[config.mk]
export PLATFORM = asap7
export DESIGN_NAME = ring_step_monitor
export DESIGN_NICKNAME = d
export VERILOG_FILES = /design/src/rtl/ring_pkg.sv /design/src/rtl/ring_sync.sv /design/src/rtl/ring_step_monitor.sv
export SDC_FILE = /design/constraint.sdc
export NUM_CORES = 1
export LEC_CHECK = 0
export BUFFER_PORTS_ARGS = -buffer_cell BUFx2_ASAP7_75t_R
export CORE_MARGIN = 1
export CORE_UTILIZATION = 30
export CORNER = TC
export DETAILED_ROUTE_END_ITERATION = 10
export PLACE_DENSITY = 0.62
export SYNTH_ARGS = -nofsm -noshare
export SYNTH_HDL_FRONTEND = slang
export SYNTH_SLANG_ARGS = --single-unit
[constraint.sdc]
# times in ps, capacitances in fF
create_clock -name clock -period 280 [get_ports clock]
set_input_delay 14 -clock clock [delete_from_list [all_inputs] [get_ports clock]]
set_output_delay 14 -clock clock [all_outputs]
set_load 1 [all_outputs]
[src/rtl/ring_pkg.sv]
// Shared encodings and pattern helpers for the ring step monitor.
package ring_pkg;

  localparam int unsigned RING_MAX_W = 32;

  localparam logic [1:0] ACQUIRE = 2'd0;
  localparam logic [1:0] TRACK   = 2'd1;
  localparam logic [1:0] FAULT   = 2'd2;

  localparam logic [1:0] FC_NONE       = 2'b00;
  localparam logic [1:0] FC_NOT_ONEHOT = 2'b01;
  localparam logic [1:0] FC_JUMP       = 2'b10;

  function automatic logic is_onehot(input logic [RING_MAX_W-1:0] v);
    return (v != '0) && ((v & (v - RING_MAX_W'(1))) == '0);
  endfunction

  // Rotate left by one within the low w bits; upper bits of v must be zero.
  function automatic logic [RING_MAX_W-1:0] rotl1(input logic [RING_MAX_W-1:0] v,
                                                  input int unsigned w);
    logic [RING_MAX_W-1:0] mask;
    mask = (w >= RING_MAX_W) ? '1 : ((RING_MAX_W'(1) << w) - RING_MAX_W'(1));
    return ((v << 1) | (v >> (w - 1))) & mask;
  endfunction

  function automatic int unsigned onehot_to_idx(input logic [RING_MAX_W-1:0] v);
    int unsigned idx;
    idx = 0;
    for (int unsigned i = 0; i < RING_MAX_W; i++) begin
      if (v[i]) idx = i;
    end
    return idx;
  endfunction

endpackage

[src/rtl/ring_sync.sv]
// Multi-stage synchronizer for a bus of independent asynchronous bits, reset to zero.
module ring_sync #(
  parameter int unsigned WIDTH  = 4,
  parameter int unsigned STAGES = 2
) (
  input  logic             clock,
  input  logic             reset,
  input  logic [WIDTH-1:0] async_in,
  output logic [WIDTH-1:0] sync_out
);

  logic [WIDTH-1:0] sync_q [STAGES];

  always_ff @(posedge clock or posedge reset) begin
    if (reset) begin
      for (int i = 0; i < int'(STAGES); i++) sync_q[i] <= '0;
    end else begin
      sync_q[0] <= async_in;
      for (int i = 1; i < int'(STAGES); i++) sync_q[i] <= sync_q[i-1];
    end
  end

  assign sync_out = sync_q[STAGES-1];

endmodule

[src/rtl/ring_step_monitor.sv]
// Validates and tracks a one-hot ring counter crossing into the board clock domain.
// Optional glitch filter on the synchronised pattern: RING_STABLE_FILTER_EN.
module ring_step_monitor
  import ring_pkg::*;
#(
  parameter int unsigned WIDTH         = 4,
  parameter int unsigned CNT_W         = 8,
  parameter int unsigned SYNC_STAGES   = 2,
  parameter int unsigned STABLE_CYCLES = 4
) (
  input  logic                     clock,
  input  logic                     reset,
  input  logic [WIDTH-1:0]         ring_in,
  input  logic                     clear_err,
  output logic [$clog2(WIDTH)-1:0] pos,
  output logic                     locked,
  output logic                     step_pulse,
  output logic                     rotation_pulse,
  output logic [CNT_W-1:0]         rev_count,
  output logic                     fault,
  output logic [1:0]               fault_code
);

  localparam int unsigned PosW = $clog2(WIDTH);

  logic [WIDTH-1:0] sample;
  logic [WIDTH-1:0] eval_pat;
  logic [WIDTH-1:0] prev_q;

  ring_sync #(
    .WIDTH  (WIDTH),
    .STAGES (SYNC_STAGES)
  ) u_sync (
    .clock    (clock),
    .reset    (reset),
    .async_in (ring_in),
    .sync_out (sample)
  );

`ifdef RING_STABLE_FILTER_EN
  localparam int unsigned CntW = $clog2(STABLE_CYCLES + 1);

  logic [WIDTH-1:0] cand_q;
  logic [WIDTH-1:0] accepted_q;
  logic [CntW-1:0]  stable_cnt_q;

  // A candidate is promoted once it has been seen STABLE_CYCLES times in a row.
  always_ff @(posedge clock or posedge reset) begin
    if (reset) begin
      cand_q       <= '0;
      accepted_q   <= '0;
      stable_cnt_q <= '0;
    end else if (sample != cand_q) begin
      cand_q       <= sample;
      stable_cnt_q <= CntW'(1);
    end else begin
      if (stable_cnt_q < CntW'(STABLE_CYCLES)) stable_cnt_q <= stable_cnt_q + CntW'(1);
      if (stable_cnt_q >= CntW'(STABLE_CYCLES - 1)) accepted_q <= cand_q;
    end
  end

  assign eval_pat = accepted_q;
`else
  logic unused_stable;
  assign unused_stable = (STABLE_CYCLES == 0);
  assign eval_pat      = sample;
`endif

  logic [RING_MAX_W-1:0] eval_ext;
  logic [RING_MAX_W-1:0] prev_ext;
  assign eval_ext = RING_MAX_W'(eval_pat);
  assign prev_ext = RING_MAX_W'(prev_q);

  logic [1:0]      state_q, state_d;
  logic [PosW-1:0] pos_q, pos_d, pos_inc;
  logic [CNT_W-1:0] rev_q, rev_d;
  logic [1:0]      code_q, code_d;
  logic            step_q, step_d;
  logic            rot_q, rot_d;
  logic            locked_q, fault_q;

  assign pos_inc = pos_q + PosW'(1);

  always_comb begin
    state_d = state_q;
    pos_d   = pos_q;
    rev_d   = rev_q;
    code_d  = code_q;
    step_d  = 1'b0;
    rot_d   = 1'b0;
    case (state_q)
      ACQUIRE: begin
        if (is_onehot(eval_ext)) begin
          state_d = TRACK;
          pos_d   = PosW'(onehot_to_idx(eval_ext));
        end
      end
      TRACK: begin
        if (eval_ext == prev_ext) begin
          state_d = TRACK;
        end else if (eval_ext == rotl1(prev_ext, WIDTH)) begin
          step_d = 1'b1;
          pos_d  = pos_inc;
          if (pos_inc == '0) begin
            rot_d = 1'b1;
            rev_d = rev_q + CNT_W'(1);
          end
        end else begin
          state_d = FAULT;
          code_d  = is_onehot(eval_ext) ? FC_JUMP : FC_NOT_ONEHOT;
        end
      end
      FAULT: begin
        if (clear_err) begin
          state_d = ACQUIRE;
          code_d  = FC_NONE;
        end
      end
      default: begin
        state_d = ACQUIRE;
        code_d  = FC_NONE;
      end
    endcase
  end

  always_ff @(posedge clock or posedge reset) begin
    if (reset) begin
      state_q  <= ACQUIRE;
      prev_q   <= '0;
      pos_q    <= '0;
      rev_q    <= '0;
      code_q   <= FC_NONE;
      step_q   <= 1'b0;
      rot_q    <= 1'b0;
      locked_q <= 1'b0;
      fault_q  <= 1'b0;
    end else begin
      state_q  <= state_d;
      prev_q   <= eval_pat;
      pos_q    <= pos_d;
      rev_q    <= rev_d;
      code_q   <= code_d;
      step_q   <= step_d;
      rot_q    <= rot_d;
      locked_q <= (state_d == TRACK);
      fault_q  <= (state_d == FAULT);
    end
  end

  assign pos            = pos_q;
  assign locked         = locked_q;
  assign step_pulse     = step_q;
  assign rotation_pulse = rot_q;
  assign rev_count      = rev_q;
  assign fault          = fault_q;
  assign fault_code     = code_q;

endmodule

==> flow_summary_export.csv, run 1 <==
group,metric,value,unit
cts,cts.sinks,28,
power,power-per-cell-area,10840,nW/um^2
placement,dp_hpwl,245.5,um
die,die_w,10.11,um
power,internal-power,0.0001874,W
worst_setup_path,required,315,ps
worst_setup_path,path_max_fanout,8,
cts,clk_latency,52,ps
logic_synthesis,yosysTopAreaCell,"DFFASRHQNx1",
detailed_routing,wl_m2,126,um
logic_synthesis,ys.flop_type,"DFFASRHQNx1",
logic_synthesis,ys_ff_latch,28,
finish,diodes,0,
job,maxCapViolCount,0,
die,io-pin-count,23,
power,p_sw_frac,0.3641,
logic_synthesis,avgSynthCellArea,0.1606,um^2
detailed_routing,dr_wl_m4,25,um
finish,fin_util,0.4316,
worst_setup_path,crit_arrival,315,ps
finish,layout-drive-gt1-share,0.4171,
logic_synthesis,synth.area.top_cells,"DFFASRHQNx1 54%, XNOR2x2 6.5%, INVx1 6.0%",
sta,relSlewSlack,0.7663,
cts,cts_inserted_buffers,3,
power,power_switching,0.0001073,W
die,rows,29,
power,peakVddDrop,0.002075,V
finish,fin_nets,220,
cts,cts-htree-levels,1,
sta,slew_viol_final,0,
worst_setup_path,reg2reg_slack,0.1,ps
detailed_routing,drt_wl_total,335,um
power,power_frac_clock,0.152,
placement,port_buffers,22,
detailed_routing,drc_errors,0,
logic_synthesis,yosysMostFrequentCell,"DFFASRHQNx1",
logic_synthesis,yosys.area.top_type_share,0.5373,
cts,cts-root-buf,"BUFx2",
global_routing,grt_max_degree,25,
finish,fillers,316,
power,p_leak,19.09,nW
worst_setup_path,startpoint_type,"flop",
cts,path_clk_slew,44,ps
sta,rsz0062_at_grt,"true",
global_routing,overflow,0,
power,power_frac_seq,0.424,
sta,tightest_slew,74.77,ps
logic_synthesis,synth_cell_types,26,
sta,setup_viol,0,
detailed_routing,ant_nets,0,
detailed_routing,wl_per_cell,1.245,um
global_routing,grt_pass1_vias,1338,
finish,design_area,27.19,um^2
finish,regArea,10.61,um^2
detailed_routing,post_drt_via_cell_ratio,5.011,
global_routing,grtUsageTotal,0.04370,
sta,min_period_over_period,0.9995,
placement,placed_cell_area,25.00,um^2
sta,period_needed,279.9,ps
worst_setup_path,end_kind,"flop",
sta,tns,0,ps
die,die_h,10.11,um
global_routing,grt_pass1_wl,578,um
logic_synthesis,synthTopCellsByCount,"28 x DFFASRHQNx1, 27 x INVx1, 8 x XNOR2x2",
hold_path,hold_path_class,"in2reg",
logic_synthesis,synth_cells,123,
logic_synthesis,synth_warnings,1,
placement,place.gp.congestion,0.5177,
finish,syn_to_final_growth,37.64,%
detailed_routing,m3_length,172,um
die,start_util,0.3136,
die,dieArea,102.3,um^2
status,outcome,"completed",
sta,clock_skew,5.104,ps
detailed_routing,drtIter0Drc,19,
logic_synthesis,seq_area_frac_synth,0.5373,
die,core-area,63.00,um^2
detailed_routing,vias,1348,
worst_setup_path,path_class,"reg2reg",
finish,multi_input_area,7.319,um^2
detailed_routing,dr.pass1.iters,4,
power,pwr-share-comb,0.424,
cts,cts_tree,"done",
cts,ctsLongestPathBuffers,2,
logic_synthesis,syn_area,19.76,um^2
sta,hold_viol,0,
sta,fmax,3573,MHz
logic_synthesis,synthArstFlopShare,1.000,
-- timing repair --
| item | in CTS | in global routing |
|---|---|---|
| setup endpoints to repair | 7 | 9 |
| endpoints found under the hold margin | 11 | 0 |
| hold buffers | 17 | 0 |
| gates resized for setup | 2 | 0 |
| setup buffers | 7 | 3 |
| pin swaps | 9 | 4 |
-- final timing paths --
check | from | to | cells past startpoint
min in group asynchronous | reset | u_sync.sync_q[6] | 5
max in group asynchronous | reset | step_pulse | 5
hold / removal | ring_in[2] | u_sync.sync_q[6] | 4
setup reg to reg | u_sync.sync_out[1] | rev_count[7] | 5
setup / recovery | u_sync.sync_out[1] | rev_count[7] | 5
hold reg to reg | u_sync.sync_q[6] | u_sync.sync_out[2] | 1
-- critical path, stage by stage (launching register included) --
cell         delay [ps]
DFFASRHQNx1          81
XOR2x1               32
OR4x1                38
OR3x2                47
OR5x1                51
XNOR2x1              14
-- flip-flops by register name (all words and copies together), names as in the netlist --
signal	flops
rev_count	8
prev_q	4
u_sync.sync_out	4
u_sync.sync_q	4
fault_code	2
pos	2
state_q	2
rotation_pulse	1
step_pulse	1
-- kinds of logic (layout without fill, tap and decap cells) --
group	after synthesis	in the layout	synth area share
other cells	1	28	0.002214
xor+xnor	16	16	0.1328
simple gates	32	32	0.1528
compound gates	14	14	0.08339
flops	28	28	0.5373
buf+inv	32	93	0.09151
-- power groups by stage --
stage	Clock (W)	Combinational [W]	Sequential, W
after floorplan	0	0.0000865	0.000128
after global placement	0	0.000117	0.000128
after detailed placement	0	0.000118	0.000129
after CTS	0.0000458	0.000125	0.000125
after global routing	0.0000483	0.000132	0.000127
final	0.0000447	0.000125	0.000125
-- final cells by class --
cell class                      instances  area share
Tap cell                               58     0.06220
Clock buffer                            3    0.008043
Sequential cell                        28      0.3903
Inverter                               27     0.04343
Multi-Input combinational cell         62      0.2692
Timing Repair Buffer                   63      0.1818
Tie cell                               28     0.04504
-- placed cells by master, fill, tap and decap left out, drive strengths merged, types with 2 or more instances in the layout --
cell type  instances
OR4                7
AND4               5
INV               27
AOI22              2
TIEHI             28
NAND2              6
NOR2               2
XOR2               5
OR3                7
BUF               66
AO21               2
OA211              3
XNOR2             11
OAI21              4
AND2               3
DFFASRHQN         28
-- metrics by stage --
| step | setup WS (ps) | std cells | hold WS [ps] | total power [W] |
|---|---|---|---|---|
| 2_1_floorplan | -20.88 | 150 | 3.624 | 0.0002141 |
| 3_5_place_dp | -12.77 | 241 | 19.49 | 0.0002468 |
| 6_report | 0.1469 | 269 | 5.210 | 0.0002948 |
| 4_1_cts | -0.6938 | 268 | 3.807 | 0.0002959 |
| 3_3_place_gp | -9.533 | 241 | 19.39 | 0.0002459 |
| 5_1_grt | -8.140 | 269 | 2.867 | 0.0003065 |
-- routing by layer --
metal | track usage | up-vias | share of wire
M1 | - | 532 | -
M2 | 0.08960 | 750 | 0.38
M3 | 0.08992 | 55 | 0.51
M4 | 0.01703 | 11 | 0.075
M5 | 0.01648 | 0 | 0.030
M6 | 0 | 0 | 0
M7 | 0 | - | 0
Power figures use the tool's default switching activity.
==> run 2: changes to the inputs <==
--- a/config.mk
+++ b/config.mk
@@ -10,4 +10,5 @@
 export CORE_UTILIZATION = 30
 export CORNER = TC
+export CTS_CLUSTER_DIAMETER = 25
 export DETAILED_ROUTE_END_ITERATION = 10
 export PLACE_DENSITY = 0.62
==> constraint.sdc (replaced) <==
# times in ps, capacitances in fF
create_clock -name clock -period 280 [get_ports clock]
set_input_delay 42 -clock clock [delete_from_list [all_inputs] [get_ports clock]]
set_output_delay 42 -clock clock [all_outputs]
set_load 1 [all_outputs]
==> flow_summary_export.csv, run 2 (synthesis gave the netlist of run 1 again) <==
group,metric,value,unit
status,outcome,"complete, but fails checks",
status,violations,"setup timing",
finish,syn_to_final_growth,32.47,%
finish,fin_nets,206,
global_routing,grt_pass1_vias,1248,
sta,clock_skew,5.904,ps
die,rows,29,
detailed_routing,drc_errors,0,
global_routing,grt_pass1_wl,530,um
sta,period_needed,285.8,ps
finish,diodes,0,
sta,tightest_slew,125.7,ps
finish,largest_reg_flops,8,
sta,setup_viol,3,
sta,timing.final.ws_setup,-5.830,ps
power,power_frac_clock,0.166,
placement,place.gp.congestion,0.5259,
detailed_routing,dr_wl_m4,23,um
global_routing,grt_max_degree,17,
power,power_frac_seq,0.425,
power,power-per-cell-area,11250,nW/um^2
detailed_routing,ant_nets,0,
hold_path,min_from,"clear_err",
die,die_w,10.11,um
die,io-pin-count,23,
power,p_sw_frac,0.3703,
detailed_routing,drt_wl_total,322,um
worst_setup_path,end_kind,"flop",
cts,cts_tree,"done",
sta,rsz0062_at_grt,"true",
finish,layout-drive-gt1-share,0.3788,
job,maxCapViolCount,0,
worst_setup_path,crit_arrival,321,ps
global_routing,overflow,0,
finish,layout_commonest_cell,"BUFx2",
finish,fillers,336,
worst_setup_path,path_class,"reg2reg",
sta,relSlewSlack,0.6073,
detailed_routing,m3_length,157,um
global_routing,grtUsageTotal,0.04163,
placement,port_buffers,22,
power,power_switching,0.0001090,W
die,dieArea,102.3,um^2
detailed_routing,drtIter0Drc,8,
placement,dp_hpwl,258.9,um
worst_setup_path,critPathLaunch,"u_sync.sync_out[1]",
cts,cts-htree-levels,1,
power,pwr-share-comb,0.410,
detailed_routing,dr.pass1.iters,2,
detailed_routing,wl_per_cell,1.258,um
sta,fmax,3499,MHz
die,start_util,0.3136,
sta,min_period_over_period,1.021,
die,die_h,10.11,um
cts,cts_inserted_buffers,3,
hold_path,hold_path_class,"in2reg",
power,p_leak,17.96,nW
finish,final_cell_mix,"33 x BUFx2, 28 x DFFASRHQNx1, 28 x TIEHIx1",
finish,final_cells,256,
cts,clk_latency,53,ps
sta,hold_viol,0,
die,core-area,63.00,um^2
power,peakVddDrop,0.002848,V
detailed_routing,post_drt_via_cell_ratio,4.930,
sta,tns,-11.66,ps
worst_setup_path,startpoint_type,"flop",
sta,slew_viol_final,0,
detailed_routing,vias,1262,
worst_setup_path,path_max_fanout,8,
detailed_routing,wl_m2,131,um
cts,cts.sinks,28,
cts,cts-root-buf,"BUFx2",
placement,dp_cells,241,
cts,path_clk_slew,49,ps
worst_setup_path,r2r-start,"u_sync.sync_out[1]",
power,internal-power,0.0001853,W
cts,ctsLongestPathBuffers,2,
worst_setup_path,required,315,ps
-- run 2: worst max-delay path, cell delays in order (launching register included) --
cell	delay, ps
DFFASRHQNx1	84
XOR2x1	32
OR4x1	38
OR3x2	47
OR5x1	51
XNOR2x1	15
-- run 2: cell type report --
cell class | instances | area (um^2) | share of cell area
flip-flops and latches | 28 | 10.61 | 0.4056
multi-input cells | 62 | 7.319 | 0.2797
repair buffers | 49 | 3.849 | 0.1471
well taps | 58 | 1.691 | 0.06462
tie cells | 28 | 1.225 | 0.04680
inverters | 27 | 1.181 | 0.04513
clock buffers | 3 | 0.2187 | 0.008357
clock inverters | 1 | 0.07290 | 0.002786
-- run 2: repair_timing --
item	CTS	global route
endpoints found under the hold margin	4	0
pin swaps	6	1
gates resized for setup	1	1
endpoints found under the setup margin	7	7
setup buffers	3	0
hold buffers	8	0
-- run 2: path summary, 6_finish.rpt --
check,to,slack [ps],depth (start not counted)
max,rev_count[7],-6,5
min,state_q[1],6,3
max reg2reg,rev_count[7],-6,5
min reg2reg,u_sync.sync_out[2],45,1
max in group asynchronous,fault_code[0],186,3
min in group asynchronous,u_sync.sync_q[5],8,2
-- run 2: per-layer routing --
layer / GRT usage / vias up / share of wire
M7: 0 / - / 0
M6: 0 / 0 / 0
M5: 0.01564 / 0 / 0.031
M4: 0.01825 / 11 / 0.071
M3: 0.08183 / 46 / 0.49
M2: 0.08802 / 699 / 0.41
M1: - / 506 / -
-- run 2: power by group through the flow --
| stage | logic [W] | registers [W] | clock network [W] |
|---|---|---|---|
| floorplan | 0.0000865 | 0.000128 | 0 |
| global route | 0.000128 | 0.000126 | 0.0000525 |
| CTS | 0.000122 | 0.000125 | 0.0000496 |
| global placement | 0.000117 | 0.000128 | 0 |
| finish | 0.000121 | 0.000125 | 0.0000488 |
| detailed placement | 0.000119 | 0.000129 | 0 |
-- run 2: metrics by stage --
step | hold slack, ps | power [W] | setup slack, ps | cell area (um^2) | util
2_1_floorplan | 31.62 | 0.0002141 | -20.88 | 20.94 | -
3_3_place_gp | 46.96 | 0.0002459 | -9.089 | 25.00 | 0.3969
3_5_place_dp | 47.46 | 0.0002477 | -12.20 | 25.00 | 0.3969
4_1_cts | 5.925 | 0.0002965 | -8.437 | 26.16 | 0.4152
5_1_grt | 4.316 | 0.0003063 | -15.36 | 26.17 | 0.4154
6_report | 6.114 | 0.0002944 | -5.830 | 26.17 | 0.4154
==> run 3: changes to the inputs <==
PLACE_DENSITY = 0.59   (was 0.62)
==> flow_summary_export.csv, run 3 (synthesis gave the netlist of run 1 again) <==
group,metric,value,unit
detailed_routing,post_drt_via_cell_ratio,4.962,
detailed_routing,vias,1295,
cts,cts_tree,"done",
status,violations,"setup timing",
die,core-area,63.00,um^2
cts,cts_inserted_buffers,3,
cts,cts.sinks,28,
sta,setup_viol,4,
power,power-per-cell-area,11200,nW/um^2
die,io-pin-count,23,
power,power_switching,0.0001090,W
power,power_frac_seq,0.419,
worst_setup_path,end_kind,"flop",
sta,min_period_over_period,1.043,
worst_setup_path,path_class,"reg2reg",
cts,clk_latency,53,ps
global_routing,overflow,0,
power,peakVddDrop,0.002919,V
status,outcome,"complete, but fails checks",
worst_setup_path,path_max_fanout,8,
sta,hold_ws,8.306,ps
worst_setup_path,startpoint_type,"flop",
finish,fin_nets,211,
cts,cts-htree-levels,1,
power,p_sw_frac,0.3656,
finish,largest_reg_flops,8,
hold_path,hold_path_class,"in2reg",
placement,placed_cell_area,24.92,um^2
die,dieArea,102.3,um^2
sta,slew_viol_final,0,
die,rows,29,
detailed_routing,dr.pass1.iters,3,
sta,hold_viol,0,
finish,design_area,26.61,um^2
placement,dp_hpwl,234.5,um
finish,final_cell_mix,"33 x BUFx2, 28 x DFFASRHQNx1, 28 x TIEHIx1",
power,power_frac_clock,0.162,
die,die_w,10.11,um
power,pwr-share-comb,0.419,
sta,clock_skew,6.468,ps
finish,layout-drive-gt1-share,0.3941,
global_routing,grtUsageTotal,0.04085,
sta,tns,-26.11,ps
power,internal-power,0.0001891,W
job,maxCapViolCount,0,
sta,relSlewSlack,0.7361,
die,die_h,10.11,um
detailed_routing,ant_nets,0,
cts,path_clk_slew,49,ps
global_routing,grt_pass1_wl,525,um
power,p_leak,18.75,nW
finish,diodes,0,
detailed_routing,drt_wl_total,316,um
die,start_util,0.3136,
placement,dp_cells,240,
sta,rsz0062_at_grt,"true",
placement,port_buffers,22,
global_routing,grt_pass1_vias,1175,
power,power,0.0002980,W
worst_setup_path,crit_arrival,326,ps
cts,cts-root-buf,"BUFx2",
cts,ctsLongestPathBuffers,2,
worst_setup_path,required,314,ps
sta,fmax,3425,MHz
global_routing,grt_max_degree,29,
finish,final_cells,261,
detailed_routing,drtIter0Drc,17,
sta,period_needed,292.0,ps
sta,tightest_slew,84.46,ps
finish,syn_to_final_growth,34.69,%
detailed_routing,drc_errors,0,
placement,place.gp.congestion,0.5150,
sta,timing.final.ws_setup,-11.95,ps
detailed_routing,wl_per_cell,1.211,um
finish,layout_commonest_cell,"BUFx2",
run 3: what timing repair did:
item | CTS | global route
hold buffers | 8 | 0
setup buffers | 4 | 6
hold endpoints to repair | 4 | 0
setup endpoints to repair | 8 | 10
pin swaps | 8 | 8
resized for setup | 3 | 0
run 3: area by class of cell:
cell class / count / area [um^2]
Inverter: 27 / 1.181
Timing Repair Buffer: 54 / 4.287
Fill cell: 331 / 36.39
Sequential cell: 28 / 10.61
Clock inverter: 1 / 0.07290
Clock buffer: 3 / 0.2187
Tap cell: 58 / 1.691
Multi-Input combinational cell: 62 / 7.319
Tie cell: 28 / 1.225
run 3: power by group through the flow:
stage          logic [W]  clock network, W  registers [W]
2_1_floorplan  0.0000865                 0       0.000128
3_3_place_gp    0.000119                 0       0.000129
4_1_cts         0.000123         0.0000509       0.000125
6_report        0.000125         0.0000483       0.000125
5_1_grt         0.000132         0.0000532       0.000126
3_5_place_dp    0.000119                 0       0.000129
run 3: worst paths after layout:
| check | startpoint | endpoint | slack [ps] | cells past startpoint |
|---|---|---|---|---|
| max reg2reg | u_sync.sync_out[1] | rev_count[7] | -12 | 5 |
| max | u_sync.sync_out[1] | rev_count[7] | -12 | 5 |
| min in group asynchronous | reset | u_sync.sync_q[5] | 9 | 3 |
| max in group asynchronous | reset | state_q[0] | 238 | 3 |
| min | clear_err | state_q[1] | 8 | 3 |
| min reg2reg | u_sync.sync_q[4] | u_sync.sync_out[0] | 45 | 1 |
run 3: critical path, cell delays in order (launching register included):
cell,delay (ps)
DFFASRHQNx1,85
XOR2x1,33
OR4x1,39
OR3x2,48
OR5x1,53
XNOR2x1,14
run 3: through the flow:
stage                     utilization  setup slack [ps]
after CTS                      0.4159            -13.46
after detailed placement       0.3955            -14.32
after global routing           0.4224            -18.16
final                          0.4224            -11.95
after global placement         0.3955            -10.63
after floorplan                     -            -20.88
run 3: routing by layer:
layer | vias to the layer above | GRT usage | share of wire | wire length (um)
M7 | - | 0 | 0 | 0
M6 | 0 | 0 | 0 | 0
M5 | 0 | 0.01860 | 0.038 | 12
M4 | 11 | 0.01500 | 0.089 | 28
M3 | 65 | 0.07592 | 0.47 | 149
M2 | 702 | 0.09141 | 0.40 | 125
M1 | 517 | - | - | -
